==> src/rtl/exc_vector_seq.sv <==
// exc_vector_seq: exception sequencer for the multicycle CPU datapath.
// On an exception request it points the memory address mux at the vector
// byte (253/254/255), waits MEM_WAIT edges for the read, then commits
// PC = handler byte and EPC = faulting PC - 4 with one-cycle strobes.
// Optional build macro EXC_CAUSE_REG_EN adds a sticky cause register
// (cause_out) with an idle-time clear input (cause_clr).
module exc_vector_seq #(
  parameter int         MEM_WAIT = 2,
  parameter logic [2:0] SEL_IDLE = 3'b000
) (
  input  logic        clk,
  input  logic        reset,
  input  logic        exc_opcode,
  input  logic        exc_overflow,
  input  logic        exc_div0,
  input  logic [31:0] pc_in,
  input  logic [31:0] mem_data_in,
  output logic [2:0]  src_addr_sel,
  output logic        mem_wr,
  output logic        busy,
  output logic [31:0] pc_out,
  output logic        pc_wr,
  output logic [31:0] epc_out,
  output logic        epc_wr,
  output logic        done
`ifdef EXC_CAUSE_REG_EN
  ,
  input  logic        cause_clr,
  output logic [1:0]  cause_out
`endif
);

  typedef enum logic [1:0] {
    ST_IDLE   = 2'd0,
    ST_WAIT   = 2'd1,
    ST_COMMIT = 2'd2
  } state_t;

  // Wait counter is loaded with MEM_WAIT-1 so the byte is captured on edge MEM_WAIT.
  localparam logic [2:0] WAIT_INIT = 3'(MEM_WAIT - 1);

  state_t      state_reg, state_next;
  logic [2:0]  cnt_reg, cnt_next;
  logic [2:0]  sel_reg, sel_next;
  logic [31:0] pc_reg, pc_next;
  logic [31:0] epc_reg, epc_next;

  logic        trig;
  logic [2:0]  vec_code;

  // Only the low byte of memory data is the handler address.
  logic        unused_hi;
  assign unused_hi = ^mem_data_in[31:8];

  // Request decode with fixed priority: opcode > overflow > div0.
  always_comb begin
    trig     = exc_opcode | exc_overflow | exc_div0;
    vec_code = 3'b011;
    if (exc_opcode) begin
      vec_code = 3'b001;
    end else if (exc_overflow) begin
      vec_code = 3'b010;
    end
  end

  // Next-state logic: trigger in IDLE, count down the read latency, commit.
  always_comb begin
    state_next = state_reg;
    cnt_next   = cnt_reg;
    sel_next   = sel_reg;
    pc_next    = pc_reg;
    epc_next   = epc_reg;
    case (state_reg)
      ST_IDLE: begin
        if (trig) begin
          state_next = ST_WAIT;
          sel_next   = vec_code;
          epc_next   = pc_in - 32'd4;
          cnt_next   = WAIT_INIT;
        end
      end
      ST_WAIT: begin
        if (cnt_reg != 3'd0) begin
          cnt_next = cnt_reg - 3'd1;
        end else begin
          pc_next    = {24'b0, mem_data_in[7:0]};
          state_next = ST_COMMIT;
        end
      end
      ST_COMMIT: begin
        state_next = ST_IDLE;
        sel_next   = SEL_IDLE;
      end
      default: begin
        state_next = ST_IDLE;
        sel_next   = SEL_IDLE;
      end
    endcase
  end

  // State and datapath registers; reset aborts any sequence in flight.
  always_ff @(posedge clk) begin
    if (reset) begin
      state_reg <= ST_IDLE;
      cnt_reg   <= 3'd0;
      sel_reg   <= SEL_IDLE;
      pc_reg    <= 32'd0;
      epc_reg   <= 32'd0;
    end else begin
      state_reg <= state_next;
      cnt_reg   <= cnt_next;
      sel_reg   <= sel_next;
      pc_reg    <= pc_next;
      epc_reg   <= epc_next;
    end
  end

  assign src_addr_sel = sel_reg;
  assign busy         = (state_reg != ST_IDLE);
  assign pc_wr        = (state_reg == ST_COMMIT);
  assign epc_wr       = (state_reg == ST_COMMIT);
  assign done         = (state_reg == ST_COMMIT);
  assign mem_wr       = 1'b0;
  assign pc_out       = pc_reg;
  assign epc_out      = epc_reg;

`ifdef EXC_CAUSE_REG_EN
  logic [1:0] cause_reg;

  // Sticky cause: loaded on trigger, cleared only by reset or an idle clear.
  always_ff @(posedge clk) begin
    if (reset) begin
      cause_reg <= 2'd0;
    end else if (state_reg == ST_IDLE && trig) begin
      cause_reg <= vec_code[1:0];
    end else if (state_reg == ST_IDLE && cause_clr) begin
      cause_reg <= 2'd0;
    end
  end

  assign cause_out = cause_reg;
`endif

endmodule

==> config.mk <==
export PLATFORM = asap7
export DESIGN_NAME = exc_vector_seq
export DESIGN_NICKNAME = d
export VERILOG_FILES = /design/src/rtl/exc_vector_seq.sv
export SDC_FILE = /design/constraint.sdc
export NUM_CORES = 1
export LEC_CHECK = 0
export BUFFER_PORTS_ARGS = -buffer_cell BUFx2_ASAP7_75t_R
export CORE_MARGIN = 1
export CORE_UTILIZATION = 50
export CORNER = TC
export CTS_BUF_LIST = BUFx8_ASAP7_75t_R
export CTS_CLUSTER_SIZE = 10
export DETAILED_ROUTE_END_ITERATION = 6
export GPL_TIMING_DRIVEN = 0
export PLACE_DENSITY = 0.83
export SLEW_MARGIN = 30
export SYNTH_ARGS = -nofsm -noshare
export SYNTH_HDL_FRONTEND = slang
export SYNTH_SLANG_ARGS = --single-unit
==> constraint.sdc <==
# times in ps, capacitances in fF
create_clock -name clk -period 287 [get_ports clk]
set_input_delay 43.05 -clock clk [delete_from_list [all_inputs] [get_ports clk]]
set_output_delay 43.05 -clock clk [all_outputs]
set_load 0.5 [all_outputs]
# --- Word-level counts from Yosys, hierarchy flattened ---
# Index checks and enable logic that the tools add are counted.
totals:
  regBits: 48
  in_bits: 69
  out_inout_bits: 72
  elab_cells: 35
classes:
  add_sub_neg: 2
  n_eq_ne: 5
  muxes: 10
  bitwise: 4
  n_reduce_logical: 9
ops:
  columns: ["cell", "count"]
  rows:
  - ["subtractor 32 x 3 -> 32 bit (second input constant)", 1]
  - ["case mux 3 bit (2 select lines)", 2]
  - ["two-way mux 3 bit", 3]
  - ["AND reduction 2 bit", 4]
  - ["two-way mux 2 bit", 3]
  - ["!= test 2 bit (second input constant)", 3]
  - ["case mux 2 bit (2 select lines)", 1]
  - ["nonzero test 2 bit", 2]
  - ["AND reduction 3 bit", 1]
  - ["nonzero test 3 bit", 1]
  - ["subtractor 3 x 1 -> 3 bit (second input constant)", 1]
  - ["== test 2 x 1 -> 1 bit (second input constant)", 1]
  - ["== test 2 bit (second input constant)", 1]
  - ["zero test 2 bit", 1]
  - ["inverter 1 bit", 2]
  - ["bitwise OR 1 bit", 2]
  - ["two-way mux 1 bit", 1]

# --- Logic depth before layout (Yosys ltp) ---
# Gate-level depths: netlist of the first run.
depth:
  word_depth: 4
  depth_mapped: 7
  depth_no_buf: 4

# --- Least setup slack after synthesis of the first run ---
# OpenSTA, ideal clock, no wires.
synth_path:
  path_kind: "register to register"
  start: "register state_reg[1]"
  end: "register pc_reg[3], in the netlist pc_out[3]"
  setup_time_ps: 20.1
  arrival_time_ps: 237.1
  required_ps: 266.9
  slack_ps: 29.7
  path_stages_with_launch: 7
  n_path_buf: 2
  synth_period_minus_slack_ps: 257.3
  cell_sequence: "DFFHQNx1 > INVx1 > OR5x1 > BUFx2 > BUFx3 > NAND2x1 > OA211x2"
synth_via:
  elab_chain_len: 2
synth_lines:
  columns: ["element", "line_no", "rtl"]
  rows:
  - ["start: declaration", "42", "state_t state_reg, state_next;"]
  - ["start signal: assignment", "110", "state_reg <= state_next;"]
  - ["== test 2 x 1 -> 1 bit", "73", "case (state_reg)"]
  - ["AND reduction 2 bit (no source line)", null, null]
  - ["end signal: assignment", "113", "pc_reg <= pc_next;"]
  - ["end: declaration", "45", "logic [31:0] pc_reg, pc_next;"]
# No other way between the ends.
# A chain may end at the register's enable or synchronous reset.

# --- Worst setup path after layout of the first run ---
# Ends and elaborated chain as after synthesis.

==> impl_metrics.ini, run 1 <==
[pwr]
powerDensity_nw_per_um2 = 10900
switching_power_uw = 159
pwr-share-clk = 0.248
seqPwrFrac = 0.437
pwr-share-comb = 0.314
power_uw = 556
power.internal_uw = 397
vdd_drop_max_mv = 2.93
swShare = 0.286
power_leakage_uw = 0.0420

[clocking]
cts_tree = done
cts.sinks = 47
path_clk_slew_ps = 17
cts.htree.levels = 2
ctsResizeCount = 0
cts_setup_buffers = 0
cts.path.max_buffers = 2
cts_root_buf = BUFx8
clock_latency_ps = 48
cts_made_buffers = 5
hold_buffers = 0

[timing]
fin_setup_tns_ps = 0
slew_violations = 0
clock_skew_ps = 2.10
hold_viol = 0
layout_setup_ws_ps = 20.5
rsz0062_at_grt = false
max_freq_mhz = 3750
max_slew_margin = 0.791
period_share = 0.929
worst_hold_slack_ps = 19.6
worst_pin_slew_ps = 66.9
min_period_ps = 266
setup_viol = 0

[flow_run]
cap_violations = 0

[synth]
yosysWarnings = 1
syn-cell-area_um2 = 40.5
ys_ff_latch = 47
ys_async_sr_fraction = 0
ys_seq_area_frac = 0.339
synth.avg_cell_area_um2 = 0.124
syn_inst = 326
ys_types = 33
synth_area_leaders = DFFHQNx1 34%, OA21x2 7.8%, BUFx2 7.2%
synth_top_area_cell = DFFHQNx1
synth_ff_type = DFFHQNx1
synth_top_area_frac = 0.339

[setup_path]
critical_path.max_fanout = 10
worstPathArrival_ps = 306
cp_slowest_cell = DFFHQNx1
crit_chain = INVx1 > OR5x1 > BUFx2 > BUFx3 > NAND2x1 > OA211x2
cp-start-kind = flip-flop
cp.required_ps = 326
critPathMaxStageDelay_ps = 79
path_class = reg -> reg
critPathCaptureType = flip-flop

[floorplan]
die_x_um = 11.0
ioPinCount = 141
die_y_um = 11.0
placeableCoreArea_um2 = 79.9
die_area_um2 = 121
row_count = 33
start_util = 0.507

[detailed_routing]
avgViaCountPerCell = 6.26
drt_iter0_drc = 52
avgRoutedWirePerCell_um = 1.75
wl_um = 903
antenna_left = 0
firstDrtPassIters = 3
drc = 0
vias = 3222

[placed_design]
pre_cts_ws_ps = 16.9
hpwlAfterDp_um = 742
gp_congestion = 0.555
placedCellCount = 507
io_buffers = 90

[global_routing]
overflow = 0
grt_pass1_vias = 3143
busiest_layer = M2
gr-usage-all-layers = 0.0913
m4_usage = 0.0433
use_m2 = 0.185
grt_first_pass_wirelength_um = 1440
grt_start_max_net_pins = 15
grtUsagem3 = 0.182

[outcome]
status = complete, no violations

[finish]
area_growth_pct = 26.6
final_net_count = 517
largest_reg_flops = 32
finalNonFillerCells = 515
drive_gt1_frac = 0.486
diodes = 0

[hold_path]
hp-class = in -> reg
critical path, delay by kind of cell (launching register included):
family / cells / cell delay (ps)
and+or+nand+nor: 2 / 57
DFF: 1 / 79
AOI/OAI and AO/OA: 1 / 27
buffers and inverters: 3 / 91
power groups by stage:
stage | logic (µW) | clock network (µW) | registers, µW
finish | 175 | 138 | 243
global route | 185 | 145 | 244
CTS | 176 | 139 | 244
detailed placement | 175 | 0 | 250
global placement | 173 | 0 | 250
floorplan | 120 | 0 | 248
logic make-up after synthesis:
family	synth area share
AO/OA/AOI/OAI	0.282
XOR/XNOR	0.0321
buffers and inverters	0.149
flip-flops	0.339
other	0.00108
AND/OR/NAND/NOR	0.196
layer usage:
metal | wire (µm) | share of wire
M5 | 53 | 0.059
M3 | 422 | 0.47
M2 | 318 | 0.35
M7 | 0 | 0
M6 | 0 | 0
M4 | 110 | 0.12
placed cells by master, fill, tap and decap left out, types with 5 or more instances in the layout:
| cell type | synthesis | routed |
|---|---|---|
| AND2x2 | 5 | 5 |
| AND3x1 | 5 | 5 |
| AOI221x1 | 9 | 9 |
| BUFx2 | 40 | 130 |
| BUFx8 | 0 | 6 |
| DFFHQNx1 | 47 | 47 |
| INVx1 | 51 | 51 |
| NAND2x1 | 18 | 18 |
| OA211x2 | 17 | 17 |
| OA21x2 | 31 | 31 |
| OA31x2 | 5 | 5 |
| OAI21x1 | 15 | 15 |
| OR3x1 | 18 | 18 |
| OR4x1 | 17 | 17 |
| TIELOx1 | 1 | 26 |
through the flow:
step                       util  instance area (µm²)
after global routing      0.641                 51.2
after CTS                 0.641                 51.2
final                     0.641                 51.2
after floorplan               -                 41.6
after detailed placement  0.627                 50.1
after global placement    0.627                 50.1
area by class of cell:
cell class	instances	area [µm²]
fill	473	28.6
clock buffer	6	1.05
tap	66	1.92
sequential	47	13.7
timing repair buffer	90	6.56
multi-input combinational	180	20.7
buffer	47	3.82
tie	26	1.14
inverter	51	2.23
clock inverter	2	0.131
cell usage after synthesis (all sizes together), types with 5 or more instances:
cell type,instances
OAI21,15
AND2,5
DFFHQN,47
OA21,31
INV,51
AOI221,9
AND3,5
OA31,5
OR3,18
BUF,47
OA211,17
OR4,19
NAND2,19
XNOR2,5
final timing paths:
| kind | slack (ps) | to | cells after the start | startpoint |
|---|---|---|---|---|
| worst max register to register | 21 | pc_out[3]$_SDFFE_PP0P_ | 6 | state_reg[1]$_SDFFE_PP0P_ |
| worst min-delay path | 20 | epc_out[30]$_SDFFE_PP0P_ | 3 | pc_in[30] |
| worst max-delay path | 21 | pc_out[3]$_SDFFE_PP0P_ | 6 | state_reg[1]$_SDFFE_PP0P_ |
| worst min register to register | 59 | epc_out[7]$_SDFFE_PP0P_ | 1 | epc_out[7]$_SDFFE_PP0P_ |
Power figures use the tool's default switching activity.
==> inputs of run 2 (changes only) <==
CORE_UTILIZATION = 49   (was 50)
CTS_BUF_LIST = default   (was BUFx8_ASAP7_75t_R)
HOLD_SLACK_MARGIN = 5.0   (was default)
PLACE_DENSITY = 0.82   (was 0.83)
==> run 2 against run 1 <==
Against the previous run:
- register-to-register slack got worse by 9 ps
- critical endpoint unchanged
- largest cell class unchanged
- power decreased by 8.1%
- global-route usage is 0.052 points higher
- die area is 1.7% higher
==> impl_metrics.ini, run 2 (same netlist as run 1, synthesis figures left out) <==
[outcome]
status = complete, no violations

[setup_path]
cp_slowest_cell = DFFHQNx1
critical_path.max_fanout = 10
crit_chain = INVx1 > OR5x1 > BUFx2 > BUFx3 > NAND2x1 > OA211x2
critPathMaxStageDelay_ps = 85
cp-start-kind = flip-flop
cp.required_ps = 332
path_class = reg -> reg
rr_startpoint = state_reg[1]$_SDFFE_PP0P_
critPathCaptureType = flip-flop
r2r_cells = 6
reg2reg_slack_ps = 11
r2r-end = pc_out[3]$_SDFFE_PP0P_
worstPathArrival_ps = 321

[clocking]
cts.path.max_buffers = 2
cts.sinks = 47
cts.htree.levels = 2
path_clk_slew_ps = 41
clock_latency_ps = 56
cts_made_buffers = 5
cts_root_buf = BUFx2
cts_tree = done

[pwr]
power_uw = 511
seqPwrFrac = 0.472
vdd_drop_max_mv = 2.64
switching_power_uw = 155
powerDensity_nw_per_um2 = 10100
swShare = 0.304
pwr-share-clk = 0.185
power.internal_uw = 356
pwr-share-comb = 0.343
power_leakage_uw = 0.0413

[timing]
min_period_ps = 276
period_share = 0.960
max_freq_mhz = 3630
setup_viol = 0
max_slew_margin = 0.790
slew_violations = 0
rsz0062_at_grt = false
fin_setup_tns_ps = 0
worst_pin_slew_ps = 67.1
worst_hold_slack_ps = 8.67
clock_skew_ps = 5.00
hold_viol = 0

[hold_path]
hp-start = pc_in[19]
hold_end = epc_out[19]$_SDFFE_PP0P_
hp-class = in -> reg
min_path_cells = 3

[floorplan]
start_util = 0.504
die_x_um = 11.1
die_area_um2 = 123
die_y_um = 11.1
placeableCoreArea_um2 = 80.4
ioPinCount = 141
row_count = 33

[detailed_routing]
antenna_left = 0
wl_um = 917
drc = 0
firstDrtPassIters = 4
vias = 3293
avgRoutedWirePerCell_um = 1.77
drt_iter0_drc = 25
avgViaCountPerCell = 6.37

[finish]
final_net_count = 519
area_growth_pct = 25.7
mostFrequentLayoutCells = 138 x BUFx2, 51 x INVx1, 47 x DFFHQNx1
largest_reg_flops = 32
ff_latch_area_um2 = 13.7
multi_input_area_um2 = 20.7
drive_gt1_frac = 0.488
final.fill_count = 481
diodes = 0
layout_commonest_cell = BUFx2

[global_routing]
m4_usage = 0.0407
grtUsagem3 = 0.186
gr-usage-all-layers = 0.0918
grt_start_max_net_pins = 14
grt_first_pass_wirelength_um = 1470
busiest_layer = M2
use_m2 = 0.187
overflow = 0
grt_pass1_vias = 3193

[placed_design]
hpwlAfterDp_um = 752
io_buffers = 90
gp_congestion = 0.557

[flow_run]
cap_violations = 0
[run 2: cell types whose count changed in the layout (fill, tap and decap cells not counted), sizes merged]
cell  change
BUF       +4
INV       -2
[run 2: through the flow]
stage          std cells  setup slack [ps]   util  instance area, µm²
3_3_place_gp         507              17.0  0.623                50.1
2_1_floorplan        351              29.7      -                41.6
4_1_cts              515              10.6  0.631                50.7
6_report             517              11.4  0.633                50.9
5_1_grt              517              2.62  0.633                50.9
3_5_place_dp         507              15.0  0.623                50.1
[run 2: per-layer routing]
layer / wire (µm) / up-vias / part of all wire
M4: 104 / 62 / 0.11
M2: 331 / 1686 / 0.36
M5: 52 / 0 / 0.057
M7: 0 / - / 0
M1: - / 1314 / -
M6: 0 / 0 / 0
M3: 429 / 231 / 0.47
[run 2: layout make-up]
| type | instances | area share |
|---|---|---|
| multi-input combinational | 180 | 0.406 |
| inverter | 51 | 0.0439 |
| timing repair buffer | 92 | 0.132 |
| sequential | 47 | 0.269 |
| tap | 66 | 0.0378 |
| clock buffer | 8 | 0.0132 |
| buffer | 47 | 0.0751 |
| tie | 26 | 0.0224 |
[run 2: worst max-delay path by stage]
| stage | slack, ps | depth (start not counted) | end | start |
|---|---|---|---|---|
| after global placement | 17 | 6 | pc_out[3]$_SDFFE_PP0P_ | state_reg[1]$_SDFFE_PP0P_ |
| final | 11 | 6 | pc_out[3]$_SDFFE_PP0P_ | state_reg[1]$_SDFFE_PP0P_ |
| after global routing | 3 | 4 | epc_wr | state_reg[1]$_SDFFE_PP0P_ |
| after CTS | 11 | 6 | pc_out[3]$_SDFFE_PP0P_ | state_reg[1]$_SDFFE_PP0P_ |
| after floorplan | 30 | 6 | pc_out[3]$_SDFFE_PP0P_ | state_reg[1]$_SDFFE_PP0P_ |
| after detailed placement | 15 | 6 | pc_out[3]$_SDFFE_PP0P_ | state_reg[1]$_SDFFE_PP0P_ |
[run 2: critical path: cells and delay by family, from the launching register on]
| kind | cells | cell delay (ps) |
|---|---|---|
| buffers and inverters | 3 | 92 |
| DFF | 1 | 85 |
| AOI/OAI and AO/OA | 1 | 27 |
| and+or+nand+nor | 2 | 57 |
[run 2: power groups by stage]
| stage | clock network (µW) | logic (µW) | registers [µW] |
|---|---|---|---|
| global placement | 0 | 173 | 250 |
| detailed placement | 0 | 175 | 250 |
| global route | 101 | 186 | 243 |
| CTS | 95.2 | 176 | 241 |
| floorplan | 0 | 120 | 248 |
| finish | 94.4 | 176 | 241 |
[run 2: timing repair]
action	CTS	global route
resized for setup	0	0
endpoints found under the hold margin	0	2
setup buffers	0	0
setup endpoints to repair	0	0
hold buffers	0	2
==> inputs of run 3 (changes only) <==
CORE_MARGIN = 2   (was 1)
==> run 3 against run 2 <==
Against the previous run:
- register-to-register slack improved by 14 ps
- non-clock buffer count increased by 5
- combinational power barely moved
- sequential power is essentially flat
- clock-buffer cell count decreased by 2
- critical path type is now reg -> out
- die area grew 39%
- setup slack better by 7.6 ps
- maximum frequency increased by 2.8%
- largest cell class unchanged
==> impl_metrics.ini, run 3 (same netlist as run 1, synthesis figures left out) <==
[timing]
max_slew_margin = 0.799
rsz0062_at_grt = false
setup_viol = 0
min_period_ps = 268
clock_skew_ps = 4.64
slew_violations = 0
period_share = 0.934
worst_pin_slew_ps = 64.5
fin_setup_tns_ps = 0
hold_viol = 0
max_freq_mhz = 3730

[detailed_routing]
m4_length_um = 126
avgRoutedWirePerCell_um = 1.98
drt_iter0_drc = 73
wl_m3_um = 474
vias = 3319
drc = 0
avgViaCountPerCell = 6.36
antenna_left = 0
wl_um = 1030
firstDrtPassIters = 3
wl_m2_um = 350

[clocking]
cts_tree = done
cts_root_buf = BUFx2
cts.sinks = 47
cts.htree.levels = 2
cts_made_buffers = 5
cts_setup_buffers = 0
clock_latency_ps = 57
cts.path.max_buffers = 2
path_clk_slew_ps = 45

[pwr]
power_leakage_uw = 0.0422
vdd_drop_max_mv = 3.14
powerDensity_nw_per_um2 = 10500

[floorplan]
placeableCoreArea_um2 = 80.4
start_util = 0.504
ioPinCount = 141
die_x_um = 13.1
row_count = 33
die_area_um2 = 171
die_y_um = 13.1

[global_routing]
grtUsagem3 = 0.142
grt_start_max_net_pins = 16
overflow = 0
gr-usage-all-layers = 0.0714
busiest_layer = M2
use_m2 = 0.143
grt_first_pass_wirelength_um = 1560
m4_usage = 0.0361
grt_pass1_vias = 3100

[setup_path]
path_class = reg -> out
worstPathArrival_ps = 225
critPathCaptureType = output port
crit_top_cell = BUFx2
crit_family = flip-flops
crit_chain = INVx1 > AND2x2 > BUFx2 > BUFx2
worst-path-buf-inv = 3
cp.required_ps = 244
cp_slowest_cell = DFFHQNx2
critPathMaxStageDelay_ps = 84
critical_path.max_fanout = 6
cp-start-kind = flip-flop

[placed_design]
io_buffers = 90
gp_congestion = 0.551
hpwlAfterDp_um = 857
place_area_um2 = 50.1

[outcome]
status = complete, no violations

[finish]
area_growth_pct = 27.3
mostFrequentLayoutCells = 142 x BUFx2, 51 x INVx1, 46 x DFFHQNx1
diodes = 0
fin_area_um2 = 51.5
drive_gt1_frac = 0.496
final_net_count = 524
largest_reg_flops = 32
fin_util = 0.641
final.fill_count = 468
layout_commonest_cell = BUFx2

[hold_path]
hp-class = in -> reg

[flow_run]
cap_violations = 0
[run 3: changes by cell type in the layout (fill, tap and decap cells not counted)]
cell / previous run / this run
DFFHQNx1: 47 / 46
BUFx4f: 2 / 0
INVx3: 0 / 2
DFFHQNx2: 0 / 1
BUFx24: 0 / 1
BUFx2: 138 / 142
[run 3: area by class of cell]
class	instances	area, µm²	area share
buffer	47	3.82	0.0741
inverter	51	2.23	0.0433
clock inverter	2	0.146	0.00283
tie	26	1.14	0.0221
sequential	47	13.7	0.266
tap	66	1.92	0.0374
multi-input combinational	180	20.7	0.401
clock buffer	6	0.802	0.0156
timing repair buffer	97	7.07	0.137
[run 3: power by group]
| group | internal, µW | total (µW) | switching (µW) | leakage [µW] |
|---|---|---|---|---|
| sequential | 228 | 241 | 13.1 | 0.0107 |
| combinational | 95.0 | 178 | 82.8 | 0.0303 |
| clock | 55.3 | 122 | 67.1 | 0.00121 |
[run 3: what timing repair did]
action	4_1_cts	5_1_grt
endpoints found under the setup margin	0	1
gates resized for setup	0	1
hold buffers	3	4
endpoints found under the hold margin	3	4
[run 3: metrics by stage]
stage	total power [µW]	hold slack (ps)	worst slack [ps]	cells
3_3_place_gp	425	58.6	17.0	507
2_1_floorplan	368	50.8	29.7	351
5_1_grt	561	5.05	8.19	522
3_5_place_dp	427	58.4	14.6	507
6_report	541	9.38	19.0	522
4_1_cts	542	5.49	9.90	518
[run 3: worst paths after layout]
kind,to,depth (start not counted),slack [ps],startpoint
hold reg to reg,src_addr_sel[0]$_SDFFE_PP0P_,1,57,src_addr_sel[0]$_SDFFE_PP0P_
setup reg to reg,pc_out[3]$_SDFFE_PP0P_,6,25,state_reg[1]$_SDFFE_PP0P_
setup / recovery,pc_wr,4,19,state_reg[1]$_SDFFE_PP0P_
hold / removal,pc_out[5]$_SDFFE_PP0P_,2,9,mem_data_in[5]
[run 3: metal layers]
layer / share of wire / vias to the layer above
M7: 0 / -
M3: 0.46 / 239
M1: - / 1323
M5: 0.079 / 0
M6: 0 / 0
M4: 0.12 / 70
M2: 0.34 / 1687
